**src/rtl/led_sipo_rx.sv**
```systemverilog
// led_sipo_rx: serial-to-parallel LED frame receiver.
//   Captures an LSB-first serial stream framed by an active-low latch strobe,
//   checks the frame length, optionally swaps the two halves back, and holds
//   the last good pattern on led_out. Bad frames are discarded.
// Ports:
//   clk        in   system clock, all logic on posedge
//   rst_n      in   asynchronous active-low reset
//   ser_in     in   serial data, LSB first
//   latch      in   0 for one clk = end of frame, 1 = data bit valid
//   led_out    out  last committed pattern (WIDTH bits)
//   frame_ok   out  one-cycle pulse, led_out updated
//   len_err    out  one-cycle pulse, frame discarded (short or overrun)
//   synced     out  1 while in SHIFT state
// Optional build macro LED_RX_STATS_EN adds saturating 8-bit counters
//   frame_cnt (good frames) and err_cnt (discarded frames).
module led_sipo_rx #(
   parameter int               WIDTH       = 16,
   parameter int               SWAP_HALVES = 1,
   parameter logic [WIDTH-1:0] RESET_LEDS  = '0
) (
   input  logic             clk,
   input  logic             rst_n,
   input  logic             ser_in,
   input  logic             latch,
   output logic [WIDTH-1:0] led_out,
   output logic             frame_ok,
   output logic             len_err,
   output logic             synced
`ifdef LED_RX_STATS_EN
   ,
   output logic [7:0]       frame_cnt,
   output logic [7:0]       err_cnt
`endif
);

   localparam int CW = $clog2(WIDTH + 1);
   localparam logic [CW-1:0] FULL = CW'(WIDTH);

   typedef enum logic {SYNC, SHIFT} state_t;

   state_t           state, state_d;
   logic [WIDTH-1:0] sr, sr_d;
   logic [CW-1:0]    cnt, cnt_d;
   logic [WIDTH-1:0] led_d;
   logic             ok_d, err_d;

   always_ff @(posedge clk or negedge rst_n) begin
      if (!rst_n) begin
         state    <= SYNC;
         sr       <= '0;
         cnt      <= '0;
         led_out  <= RESET_LEDS;
         frame_ok <= 1'b0;
         len_err  <= 1'b0;
      end else begin
         state    <= state_d;
         sr       <= sr_d;
         cnt      <= cnt_d;
         led_out  <= led_d;
         frame_ok <= ok_d;
         len_err  <= err_d;
      end
   end

   always_comb begin
      state_d = state;
      sr_d    = sr;
      cnt_d   = cnt;
      led_d   = led_out;
      ok_d    = 1'b0;
      err_d   = 1'b0;
      case (state)
         SYNC: begin
            cnt_d = '0;
            if (!latch) state_d = SHIFT;
         end
         SHIFT: begin
            if (latch) begin
               if (cnt == FULL) begin
                  // overrun: drop the frame and wait for the next strobe
                  err_d   = 1'b1;
                  cnt_d   = '0;
                  state_d = SYNC;
               end else begin
                  sr_d  = {ser_in, sr[WIDTH-1:1]};
                  cnt_d = cnt + CW'(1);
               end
            end else begin
               cnt_d = '0;
               if (cnt == FULL) begin
                  ok_d = 1'b1;
                  if (SWAP_HALVES != 0)
                     led_d = {sr[WIDTH/2-1:0], sr[WIDTH-1:WIDTH/2]};
                  else
                     led_d = sr;
               end else begin
                  err_d = 1'b1;
               end
            end
         end
         default: state_d = SYNC;
      endcase
   end

   assign synced = (state == SHIFT);

`ifdef LED_RX_STATS_EN
   // counters step on the same edge the corresponding pulse is raised
   always_ff @(posedge clk or negedge rst_n) begin
      if (!rst_n) begin
         frame_cnt <= '0;
         err_cnt   <= '0;
      end else begin
         if (ok_d && frame_cnt != 8'hFF) frame_cnt <= frame_cnt + 8'd1;
         if (err_d && err_cnt != 8'hFF)  err_cnt   <= err_cnt + 8'd1;
      end
   end
`endif

endmodule

```
**config.mk**
```make
export PLATFORM = asap7
export DESIGN_NAME = led_sipo_rx
export DESIGN_NICKNAME = d
export VERILOG_FILES = /design/src/rtl/led_sipo_rx.sv
export SDC_FILE = /design/constraint.sdc
export NUM_CORES = 1
export LEC_CHECK = 0
export BUFFER_PORTS_ARGS = -buffer_cell BUFx4_ASAP7_75t_R
export CAP_MARGIN = 20
export CELL_PAD_IN_SITES_DETAIL_PLACEMENT = 2
export CELL_PAD_IN_SITES_GLOBAL_PLACEMENT = 2
export CORE_UTILIZATION = 44
export CORNER = BC
export DETAILED_ROUTE_END_ITERATION = 10
export GPL_TIMING_DRIVEN = 1
export PLACE_DENSITY_LB_ADDON = 0.1
export SYNTH_ARGS = -nofsm -noshare
export SYNTH_HDL_FRONTEND = slang
export SYNTH_SLANG_ARGS = --single-unit
```
**constraint.sdc**
```tcl
# times in ps, capacitances in fF
create_clock -name clk -period 291 [get_ports clk]
set_input_delay 43.65 -clock clk [delete_from_list [all_inputs] [get_ports clk]]
set_output_delay 43.65 -clock clk [all_outputs]
set_load 1 [all_outputs]
```
==> results of run 1 <==
==> stage by stage <==
stage	power (mW)	instances	setup slack, ps	hold slack (ps)
after floorplan	0.223	194	111	26.7
after global placement	0.230	265	87.7	40.0
after detailed placement	0.232	265	81.8	41.4
after CTS	0.350	273	79.0	13.4
after global routing	0.358	273	72.2	8.19
final	0.347	273	77.4	8.24
==> state kept, by name, summed over array words and instances (netlist names) <==
| register | cells |
|---|---|
| cnt | 5 |
| synced | 1 |
| sr | 16 |
| led_out | 16 |
| frame_ok | 1 |
| len_err | 1 |
==> layout by cell type, fill, tap and decap left out, types with 2 or more instances in the layout <==
cell | synthesis | final
DFFASRHQNx1 | 40 | 40
TIEHIx1 | 1 | 40
OA21x2 | 32 | 32
BUFx4 | 0 | 22
INVx1 | 21 | 21
NAND2x1 | 18 | 18
AOI21x1 | 15 | 15
BUFx2 | 1 | 6
AND3x1 | 3 | 3
OAI21x1 | 3 | 3
AND2x2 | 2 | 2
OR3x4 | 2 | 2
XNOR2x2 | 2 | 2
==> kinds of logic (layout without fill, tap and decap cells) <==
group                  count (synthesis)  count (layout)
AO/OA/AOI/OAI                         50              50
XOR/XNOR                               3               3
buffers and inverters                 30              53
flip-flops                            40              40
other                                  1              40
AND/OR/NAND/NOR                       31              31
==> final cells by class <==
| type | instances | area share |
|---|---|---|
| sequential | 40 | 0.481 |
| multi-input combinational | 84 | 0.284 |
| timing repair buffer | 23 | 0.0739 |
| tie | 40 | 0.0555 |
| tap | 56 | 0.0518 |
| inverter | 22 | 0.0310 |
| clock buffer | 7 | 0.0213 |
| clock inverter | 1 | 0.00231 |
==> report_power, final <==
group	leakage [nW]	internal [mW]	switching, mW
Combinational	11.3	0.0186	0.0232
Sequential	4.49	0.166	0.0182
Clock	0.538	0.0527	0.0677
Total	16.3	0.238	0.109
==> worst paths after layout <==
path | startpoint | endpoint | slack (ps)
min | rst_n | frame_ok$_DFF_PN0_ | 8
min reg2reg | synced$_DFF_PN0_ | synced$_DFF_PN0_ | 41
max | cnt[0]$_DFF_PN0_ | led_out[6]$_DFFE_PN0P_ | 77
min in group clk | latch | synced$_DFF_PN0_ | 14
max reg2reg | cnt[0]$_DFF_PN0_ | led_out[6]$_DFFE_PN0P_ | 77
max in group asynchronous | rst_n | sr[9]$_DFFE_PN0P_ | 257
==> routing by layer <==
metal  wire length [microns]  global-route usage  vias up  part of all wire
M4                        21              0.0181       18             0.047
M6                         0                   0        0                 0
M3                       239               0.131       53              0.54
M7                         0                   0        -                 0
M1                         -                   -      578                 -
M5                        13              0.0202        0             0.029
M2                       169               0.138      868              0.38
==> worst max-delay path: cells and delay by family, from the launching register on <==
kind	cells	cell delay [ps]
AND/OR/NAND/NOR	2	97
AO/OA/AOI/OAI	1	30
flip-flops	1	57
==> results.json, run 1 <==
{
  "rsz0062_at_grt": "false",
  "yosysTopAreaCell": "DFFASRHQNx1",
  "path_class": "reg -> reg",
  "drt-total-wl_microns": 444,
  "initial_core_util": 0.452,
  "htreeDepth": 2,
  "area_growth_syn_to_layout_pct": 20.4,
  "numCtsBuffers": 5,
  "crit_path_max_fanout": 33,
  "io_pins": 23,
  "final.period_utilization": 0.734,
  "synth_area_leaders": "DFFASRHQNx1 (58%), OA21x2 (12%), AOI21x1 (6.7%), NAND2x1 (6.0%), INVx1 (3.5%)",
  "setup_viol": 0,
  "hold_violations": 0,
  "dpl.hpwl_microns": 333,
  "leakage_nw": 16.3,
  "worst_pin_slew_ps": 121,
  "port_buffers": 22,
  "synth.top_cell.area_share": 0.579,
  "first_pass_iters": 2,
  "grt_max_degree": 41,
  "drt-initial-drc-count": 36,
  "rows": 28,
  "seq_area_sq_um": 15.2,
  "crit_chain": "AND3x2, AND5x2, OA21x2",
  "grt_pass1_vias": 1544,
  "yosysUniqueCellTypes": 24,
  "syn_area_sq_um": 26.2,
  "fin_area_sq_um": 31.6,
  "ir_worst_vdd_mv": 2.18,
  "cts_sinks": 40,
  "die_h_microns": 9.72,
  "synthArstFlopShare": 1.00,
  "utilization": 0.544,
  "place_area_sq_um": 30.8,
  "synth-seq-area-share": 0.579,
  "grt_pass1_wl_microns": 767,
  "overflow": 0,
  "postCtsResizedCells": 0,
  "maxCapViolCount": 0,
  "cts_tree": "done",
  "cpPeakStageDelay_ps": 66,
  "cts_buffer_depth": 2,
  "avgSynthCellArea_sq_um": 0.169,
  "multi_input_comb_area_sq_um": 8.95,
  "max_slew_margin": 0.621,
  "synth_cells": 155,
  "clk_latency_ps": 39,
  "synth-simple-area-share": 0.119,
  "synth_fa_ha_area_frac": 0,
  "core_area_sq_um": 58.0,
  "die_area_sq_um": 94.4,
  "synth-seq-cells": 40,
  "synth_comb_area_leader": "compound AO/OA/AOI/OAI gates",
  "yosysWarnings": 1,
  "num_vias": 1517,
  "cts-root-buf": "BUFx2",
  "fill_cells": 370,
  "synth_compound_area_frac": 0.205,
  "end_kind": "flop",
  "grtUsageTotal": 0.0632,
  "crit_arrival_ps": 240,
  "power_per_cell_area_nw_per_um2": 11000,
  "crit_path_top_delay_cell": "AND5x2",
  "postCtsSetupRepairBufs": 0,
  "drc": 0,
  "fin_setup_tns_ps": 0,
  "avgRoutedWirePerCell_microns": 1.63,
  "ys.flop_type": "DFFASRHQNx1",
  "cts.clk_slew.worst_paths_ps": 27,
  "hold_path_class": "in -> async",
  "ff2ff_path_depth": 3,
  "drv_slew": 0,
  "diodes": 0,
  "fin_crit_ps": 214,
  "clock_skew_ps": 3.59,
  "startpoint_type": "flop",
  "ctsHoldBuffers": 0,
  "status": "complete, no violations",
  "gp_congestion": 0.527,
  "dieWidth_microns": 9.72,
  "nets": 220,
  "fmax_mhz": 4680,
  "synth_common_cells": "DFFASRHQNx1 (40), OA21x2 (32), INVx1 (21)",
  "drive_above_1_share": 0.341,
  "required_ps": 317,
  "yosysMostFrequentCell": "DFFASRHQNx1",
  "synth_xor_area_frac": 0.0184,
  "route.detailed.vias_per_inst": 5.56,
  "drtAntennaViolNets": 0
}
(Power assumes the default switching activity.)
==> run 2, diff against run 1 <==
--- a/config.mk
+++ b/config.mk
@@ -9,7 +9,7 @@
 export CAP_MARGIN = 20
 export CELL_PAD_IN_SITES_DETAIL_PLACEMENT = 2
 export CELL_PAD_IN_SITES_GLOBAL_PLACEMENT = 2
-export CORE_UTILIZATION = 44
+export CORE_UTILIZATION = 41
 export CORNER = BC
 export DETAILED_ROUTE_END_ITERATION = 10
 export GPL_TIMING_DRIVEN = 1
==> constraint.sdc (replaced) <==
# times in ps, capacitances in fF
create_clock -name clk -period 220 [get_ports clk]
set_input_delay 33 -clock clk [delete_from_list [all_inputs] [get_ports clk]]
set_output_delay 33 -clock clk [all_outputs]
set_load 1 [all_outputs]
==> run 2 against run 1 <==
Compared with the run above: the flow now finishes with violations (negative hold slack); non-clock buffer count increased by 3; hold slack got worse by 10 ps; cell count increased by 1.5%; global-route usage fell by 0.26 points; cell area is 0.79% higher; combinational power rose by 34%; register-to-register slack worse by 54 ps; routed wire length increased by 1.1%; die area grew 5.8%; sequential cell count stayed put; critical endpoint is now sr[5]$_DFFE_PN0P_; highest routed layer unchanged.
==> results.json, run 2 (synthesis gave the netlist of run 1 again) <==
{
  "status": "finished with violations",
  "violations": "negative hold slack",
  "max_slew_margin": 0.722,
  "avgRoutedWirePerCell_microns": 1.62,
  "end_kind": "flop",
  "rsz0062_at_grt": "false",
  "nets": 223,
  "fin_area_sq_um": 31.8,
  "overflow": 0,
  "drt-total-wl_microns": 449,
  "io_pins": 23,
  "dieWidth_microns": 9.99,
  "placedCellCount": 270,
  "largest_registers": "led_out: 16 flops, sr: 16 flops, cnt: 5 flops",
  "cts.clk_slew.worst_paths_ps": 27,
  "first_pass_iters": 2,
  "port_buffers": 22,
  "grt_pass1_wl_microns": 771,
  "place_area_sq_um": 31.1,
  "fin_crit_ps": 197,
  "path_class": "reg -> reg",
  "required_ps": 245,
  "cts_tree": "done",
  "rows": 29,
  "grt_pass1_vias": 1569,
  "cts_buffer_depth": 2,
  "startpoint_type": "flop",
  "fin_setup_tns_ps": 0,
  "final.period_utilization": 0.894,
  "leakage_nw": 16.6,
  "grtUsageTotal": 0.0607,
  "diodes": 0,
  "crit_path_max_fanout": 18,
  "postCtsResizedCells": 0,
  "fmax_mhz": 5090,
  "setup_viol": 0,
  "drive_above_1_share": 0.347,
  "hold_path_class": "in -> async",
  "cts_sinks": 40,
  "route.detailed.vias_per_inst": 5.61,
  "drc": 0,
  "power_mw": 0.453,
  "numCtsBuffers": 5,
  "gp_congestion": 0.496,
  "final_cell_mix": "DFFASRHQNx1 (40), TIEHIx1 (40), OA21x2 (32)",
  "seq_area_sq_um": 15.2,
  "dpl.hpwl_microns": 309,
  "ctsHoldBuffers": 0,
  "clk_latency_ps": 39,
  "multi_input_comb_area_sq_um": 8.95,
  "drv_slew": 0,
  "clock_skew_ps": 4.07,
  "worst_pin_slew_ps": 89.0,
  "initial_core_util": 0.422,
  "cts-root-buf": "BUFx2",
  "die_h_microns": 9.99,
  "crit_arrival_ps": 221,
  "fill_cells": 393,
  "power_per_cell_area_nw_per_um2": 14300,
  "layout.cells.non_filler": 277,
  "drtAntennaViolNets": 0,
  "grt_max_degree": 41,
  "die_area_sq_um": 99.9,
  "htreeDepth": 2,
  "whs_ps": -1.87,
  "maxCapViolCount": 0,
  "postCtsSetupRepairBufs": 0,
  "hold_violations": 2,
  "num_vias": 1555,
  "drt-initial-drc-count": 25,
  "core_area_sq_um": 62.2,
  "area_growth_syn_to_layout_pct": 21.4,
  "ir_worst_vdd_mv": 3.23
}
==> run 2: cell count changes in the layout (fill, tap and decap cells not counted), sizes merged <==
cell | before | now
BUF | 30 | 33
INV | 23 | 22
==> run 2: stage by stage <==
stage               hold slack, ps  utilization  worst slack [ps]
floorplan                     16.1            -              40.1
global placement              40.7        0.501              32.4
detailed placement            40.6        0.501              28.5
CTS                           3.61        0.512              24.4
global route                  2.12        0.512              17.4
finish                       -1.87        0.512              23.4
==> run 2: worst paths after layout <==
kind / depth (start not counted) / start / end / slack (ps)
worst min-delay path: 1 / rst_n / led_out[13]$_DFFE_PN0P_ / -2
min in group clk: 2 / latch / synced$_DFF_PN0_ / 5
worst max register to register: 4 / cnt[0]$_DFF_PN0_ / sr[5]$_DFFE_PN0P_ / 23
max in group asynchronous: 1 / rst_n / cnt[4]$_DFF_PN0_ / 193
worst min register to register: 1 / synced$_DFF_PN0_ / synced$_DFF_PN0_ / 41
worst max-delay path: 4 / cnt[0]$_DFF_PN0_ / sr[5]$_DFFE_PN0P_ / 23
==> run 2: critical path: stages, from the launching register on <==
cell,delay (ps)
DFFASRHQNx1,57
AND3x2,31
AND3x1,34
NOR2x2,39
AOI21x1,16
==> run 2: final cells by class <==
| class | instances | share of cell area |
|---|---|---|
| clock buffer | 7 | 0.0211 |
| tie | 40 | 0.0550 |
| sequential | 40 | 0.477 |
| multi-input combinational | 84 | 0.282 |
| tap | 58 | 0.0532 |
| timing repair buffer | 26 | 0.0816 |
| inverter | 22 | 0.0307 |
==> run 2: layer usage <==
metal	routed length, microns	share of wire	global-route usage
M3	236	0.53	0.125
M7	0	0	0
M2	172	0.38	0.130
M4	26	0.058	0.0193
M5	14	0.031	0.0201
M6	0	0	0
==> run 2: power by group <==
group	switching [mW]	total (mW)	internal [mW]
registers	0.0238	0.244	0.220
clock network	0.0863	0.154	0.0672
logic	0.0310	0.0560	0.0250
==> run 3, diff against run 2 <==
--- a/config.mk
+++ b/config.mk
@@ -14,6 +14,7 @@
 export DETAILED_ROUTE_END_ITERATION = 10
 export GPL_TIMING_DRIVEN = 1
 export PLACE_DENSITY_LB_ADDON = 0.1
+export SETUP_SLACK_MARGIN = 40.0
 export SYNTH_ARGS = -nofsm -noshare
 export SYNTH_HDL_FRONTEND = slang
 export SYNTH_SLANG_ARGS = --single-unit
==> run 3 against run 2 <==
Compared with the run above: the run still ends with negative hold slack unresolved; register-to-register slack improved by 20 ps; setup slack improved by 20 ps; highest routed layer unchanged; die area did not move; fmax rose by 11%; critical endpoint unchanged; hold slack improved by 1.4 ps.
==> results.json, run 3 (synthesis gave the netlist of run 1 again) <==
{
  "drtAntennaViolNets": 0,
  "area_growth_syn_to_layout_pct": 23.6,
  "startpoint": "cnt[2]$_DFF_PN0_",
  "required_ps": 254,
  "hold_violations": 3,
  "grt_pass1_vias": 1586,
  "startpoint_type": "flop",
  "grtUsageTotal": 0.0612,
  "whs_ps": -0.426,
  "drt-total-wl_microns": 462,
  "final.period_utilization": 0.803,
  "fmax_mhz": 5660,
  "fin_setup_tns_ps": 0,
  "multi_input_comb_area_sq_um": 8.95,
  "rsz0062_at_grt": "false",
  "wl_m3_microns": 247,
  "cts_tree": "done",
  "hold_path_class": "in -> async",
  "drc": 0,
  "diodes": 0,
  "worst_pin_slew_ps": 82.4,
  "setup_viol": 0,
  "cts_buffer_depth": 2,
  "worstReg2RegStart": "cnt[2]$_DFF_PN0_",
  "leakage_nw": 17.2,
  "cpPeakStageDelay_ps": 50,
  "r2r_end": "sr[5]$_DFFE_PN0P_",
  "postCtsResizedCells": 0,
  "clock_skew_ps": 3.56,
  "largest_registers": "led_out: 16 flops, sr: 16 flops, cnt: 5 flops",
  "drt-initial-drc-count": 21,
  "path_buf_inv": 1,
  "grt_pass1_wl_microns": 777,
  "cts.clk_slew.worst_paths_ps": 27,
  "drive_above_1_share": 0.364,
  "numCtsBuffers": 5,
  "ctsHoldBuffers": 0,
  "gp_congestion": 0.496,
  "ff2ff_path_depth": 5,
  "violations": "negative hold slack",
  "power_per_cell_area_nw_per_um2": 14200,
  "route.detailed.vias_per_inst": 5.64,
  "cts_sinks": 40,
  "overflow": 0,
  "end_kind": "flop",
  "crit_path_end": "sr[5]$_DFFE_PN0P_",
  "drv_slew": 0,
  "core_area_sq_um": 62.2,
  "fin_crit_ps": 177,
  "worstSetupPathDepth": 5,
  "path_class": "reg -> reg",
  "max_slew_margin": 0.742,
  "utilization": 0.521,
  "io_pins": 23,
  "die_area_sq_um": 99.9,
  "maxCapViolCount": 0,
  "clk_latency_ps": 39,
  "m2_length_microns": 173,
  "crit_chain": "AND3x2, AND3x1, BUFx3, OA21x2, AOI21x1",
  "die_h_microns": 9.99,
  "dieWidth_microns": 9.99,
  "rrSetupSlack_ps": 43,
  "seq_area_sq_um": 15.2,
  "dpl.hpwl_microns": 309,
  "num_vias": 1597,
  "grt_max_degree": 41,
  "crit_path_max_fanout": 15,
  "ir_worst_vdd_mv": 2.88,
  "port_buffers": 22,
  "cp_top_family": "simple AND/OR/NAND/NOR gates",
  "place_area_sq_um": 31.1,
  "final_cell_mix": "DFFASRHQNx1 (40), TIEHIx1 (40), OA21x2 (32)",
  "avgRoutedWirePerCell_microns": 1.63,
  "htreeDepth": 2,
  "fin_area_sq_um": 32.4,
  "initial_core_util": 0.422,
  "fill_cells": 399,
  "crit_arrival_ps": 211,
  "cts-root-buf": "BUFx2",
  "status": "finished with violations",
  "wl_m4_microns": 26,
  "rows": 29,
  "first_pass_iters": 2,
  "crit_path_top_delay_cell": "DFFASRHQNx1",
  "nets": 229
}
run 3: metrics by stage:
stage                     hold slack (ps)  total power [mW]  std cells  worst slack, ps
after CTS                            3.61             0.459        280             40.3
after detailed placement             40.6             0.306        270             28.5
final                              -0.426             0.460        283             43.4
after global routing                -2.87             0.474        283             39.5
after global placement               40.7             0.304        270             32.4
after floorplan                      16.1             0.295        194             40.1
run 3: what timing repair did:
| item | in CTS | in global routing |
|---|---|---|
| setup buffers | 3 | 3 |
| setup endpoints to repair | 33 | 25 |
| pin swaps | 1 | 0 |
run 3: final cells by class:
type	count	share of cell area
timing repair buffer	32	0.0982
clock buffer	7	0.0207
sequential	40	0.468
multi-input combinational	84	0.276
tie	40	0.0540
tap	58	0.0522
inverter	22	0.0302
run 3: power by group:
group,switching (mW),leakage (nW),internal [mW]
Clock,0.0872,0.489,0.0673
Combinational,0.0333,12.2,0.0290
Sequential,0.0229,4.49,0.220
Total,0.143,17.2,0.316
run 3: worst min path at each step:
stage / from / endpoint / slack (ps) / depth (start not counted)
5_1_grt: rst_n / led_out[13]$_DFFE_PN0P_ / -3 / 1
3_3_place_gp: synced$_DFF_PN0_ / synced$_DFF_PN0_ / 41 / 1
6_report: rst_n / led_out[13]$_DFFE_PN0P_ / -0.4 / 1
3_5_place_dp: synced$_DFF_PN0_ / synced$_DFF_PN0_ / 41 / 1
4_1_cts: latch / synced$_DFF_PN0_ / 4 / 2
2_1_floorplan: rst_n / cnt[0]$_DFF_PN0_ / 16 / 0
run 3: routing by layer:
layer,global-route usage,vias to the layer above,part of all wire
M5,0.0201,0,0.032
M2,0.128,915,0.37
M6,0,0,0
M4,0.0193,18,0.056
M3,0.129,69,0.53
M1,-,595,-
M7,0,-,0
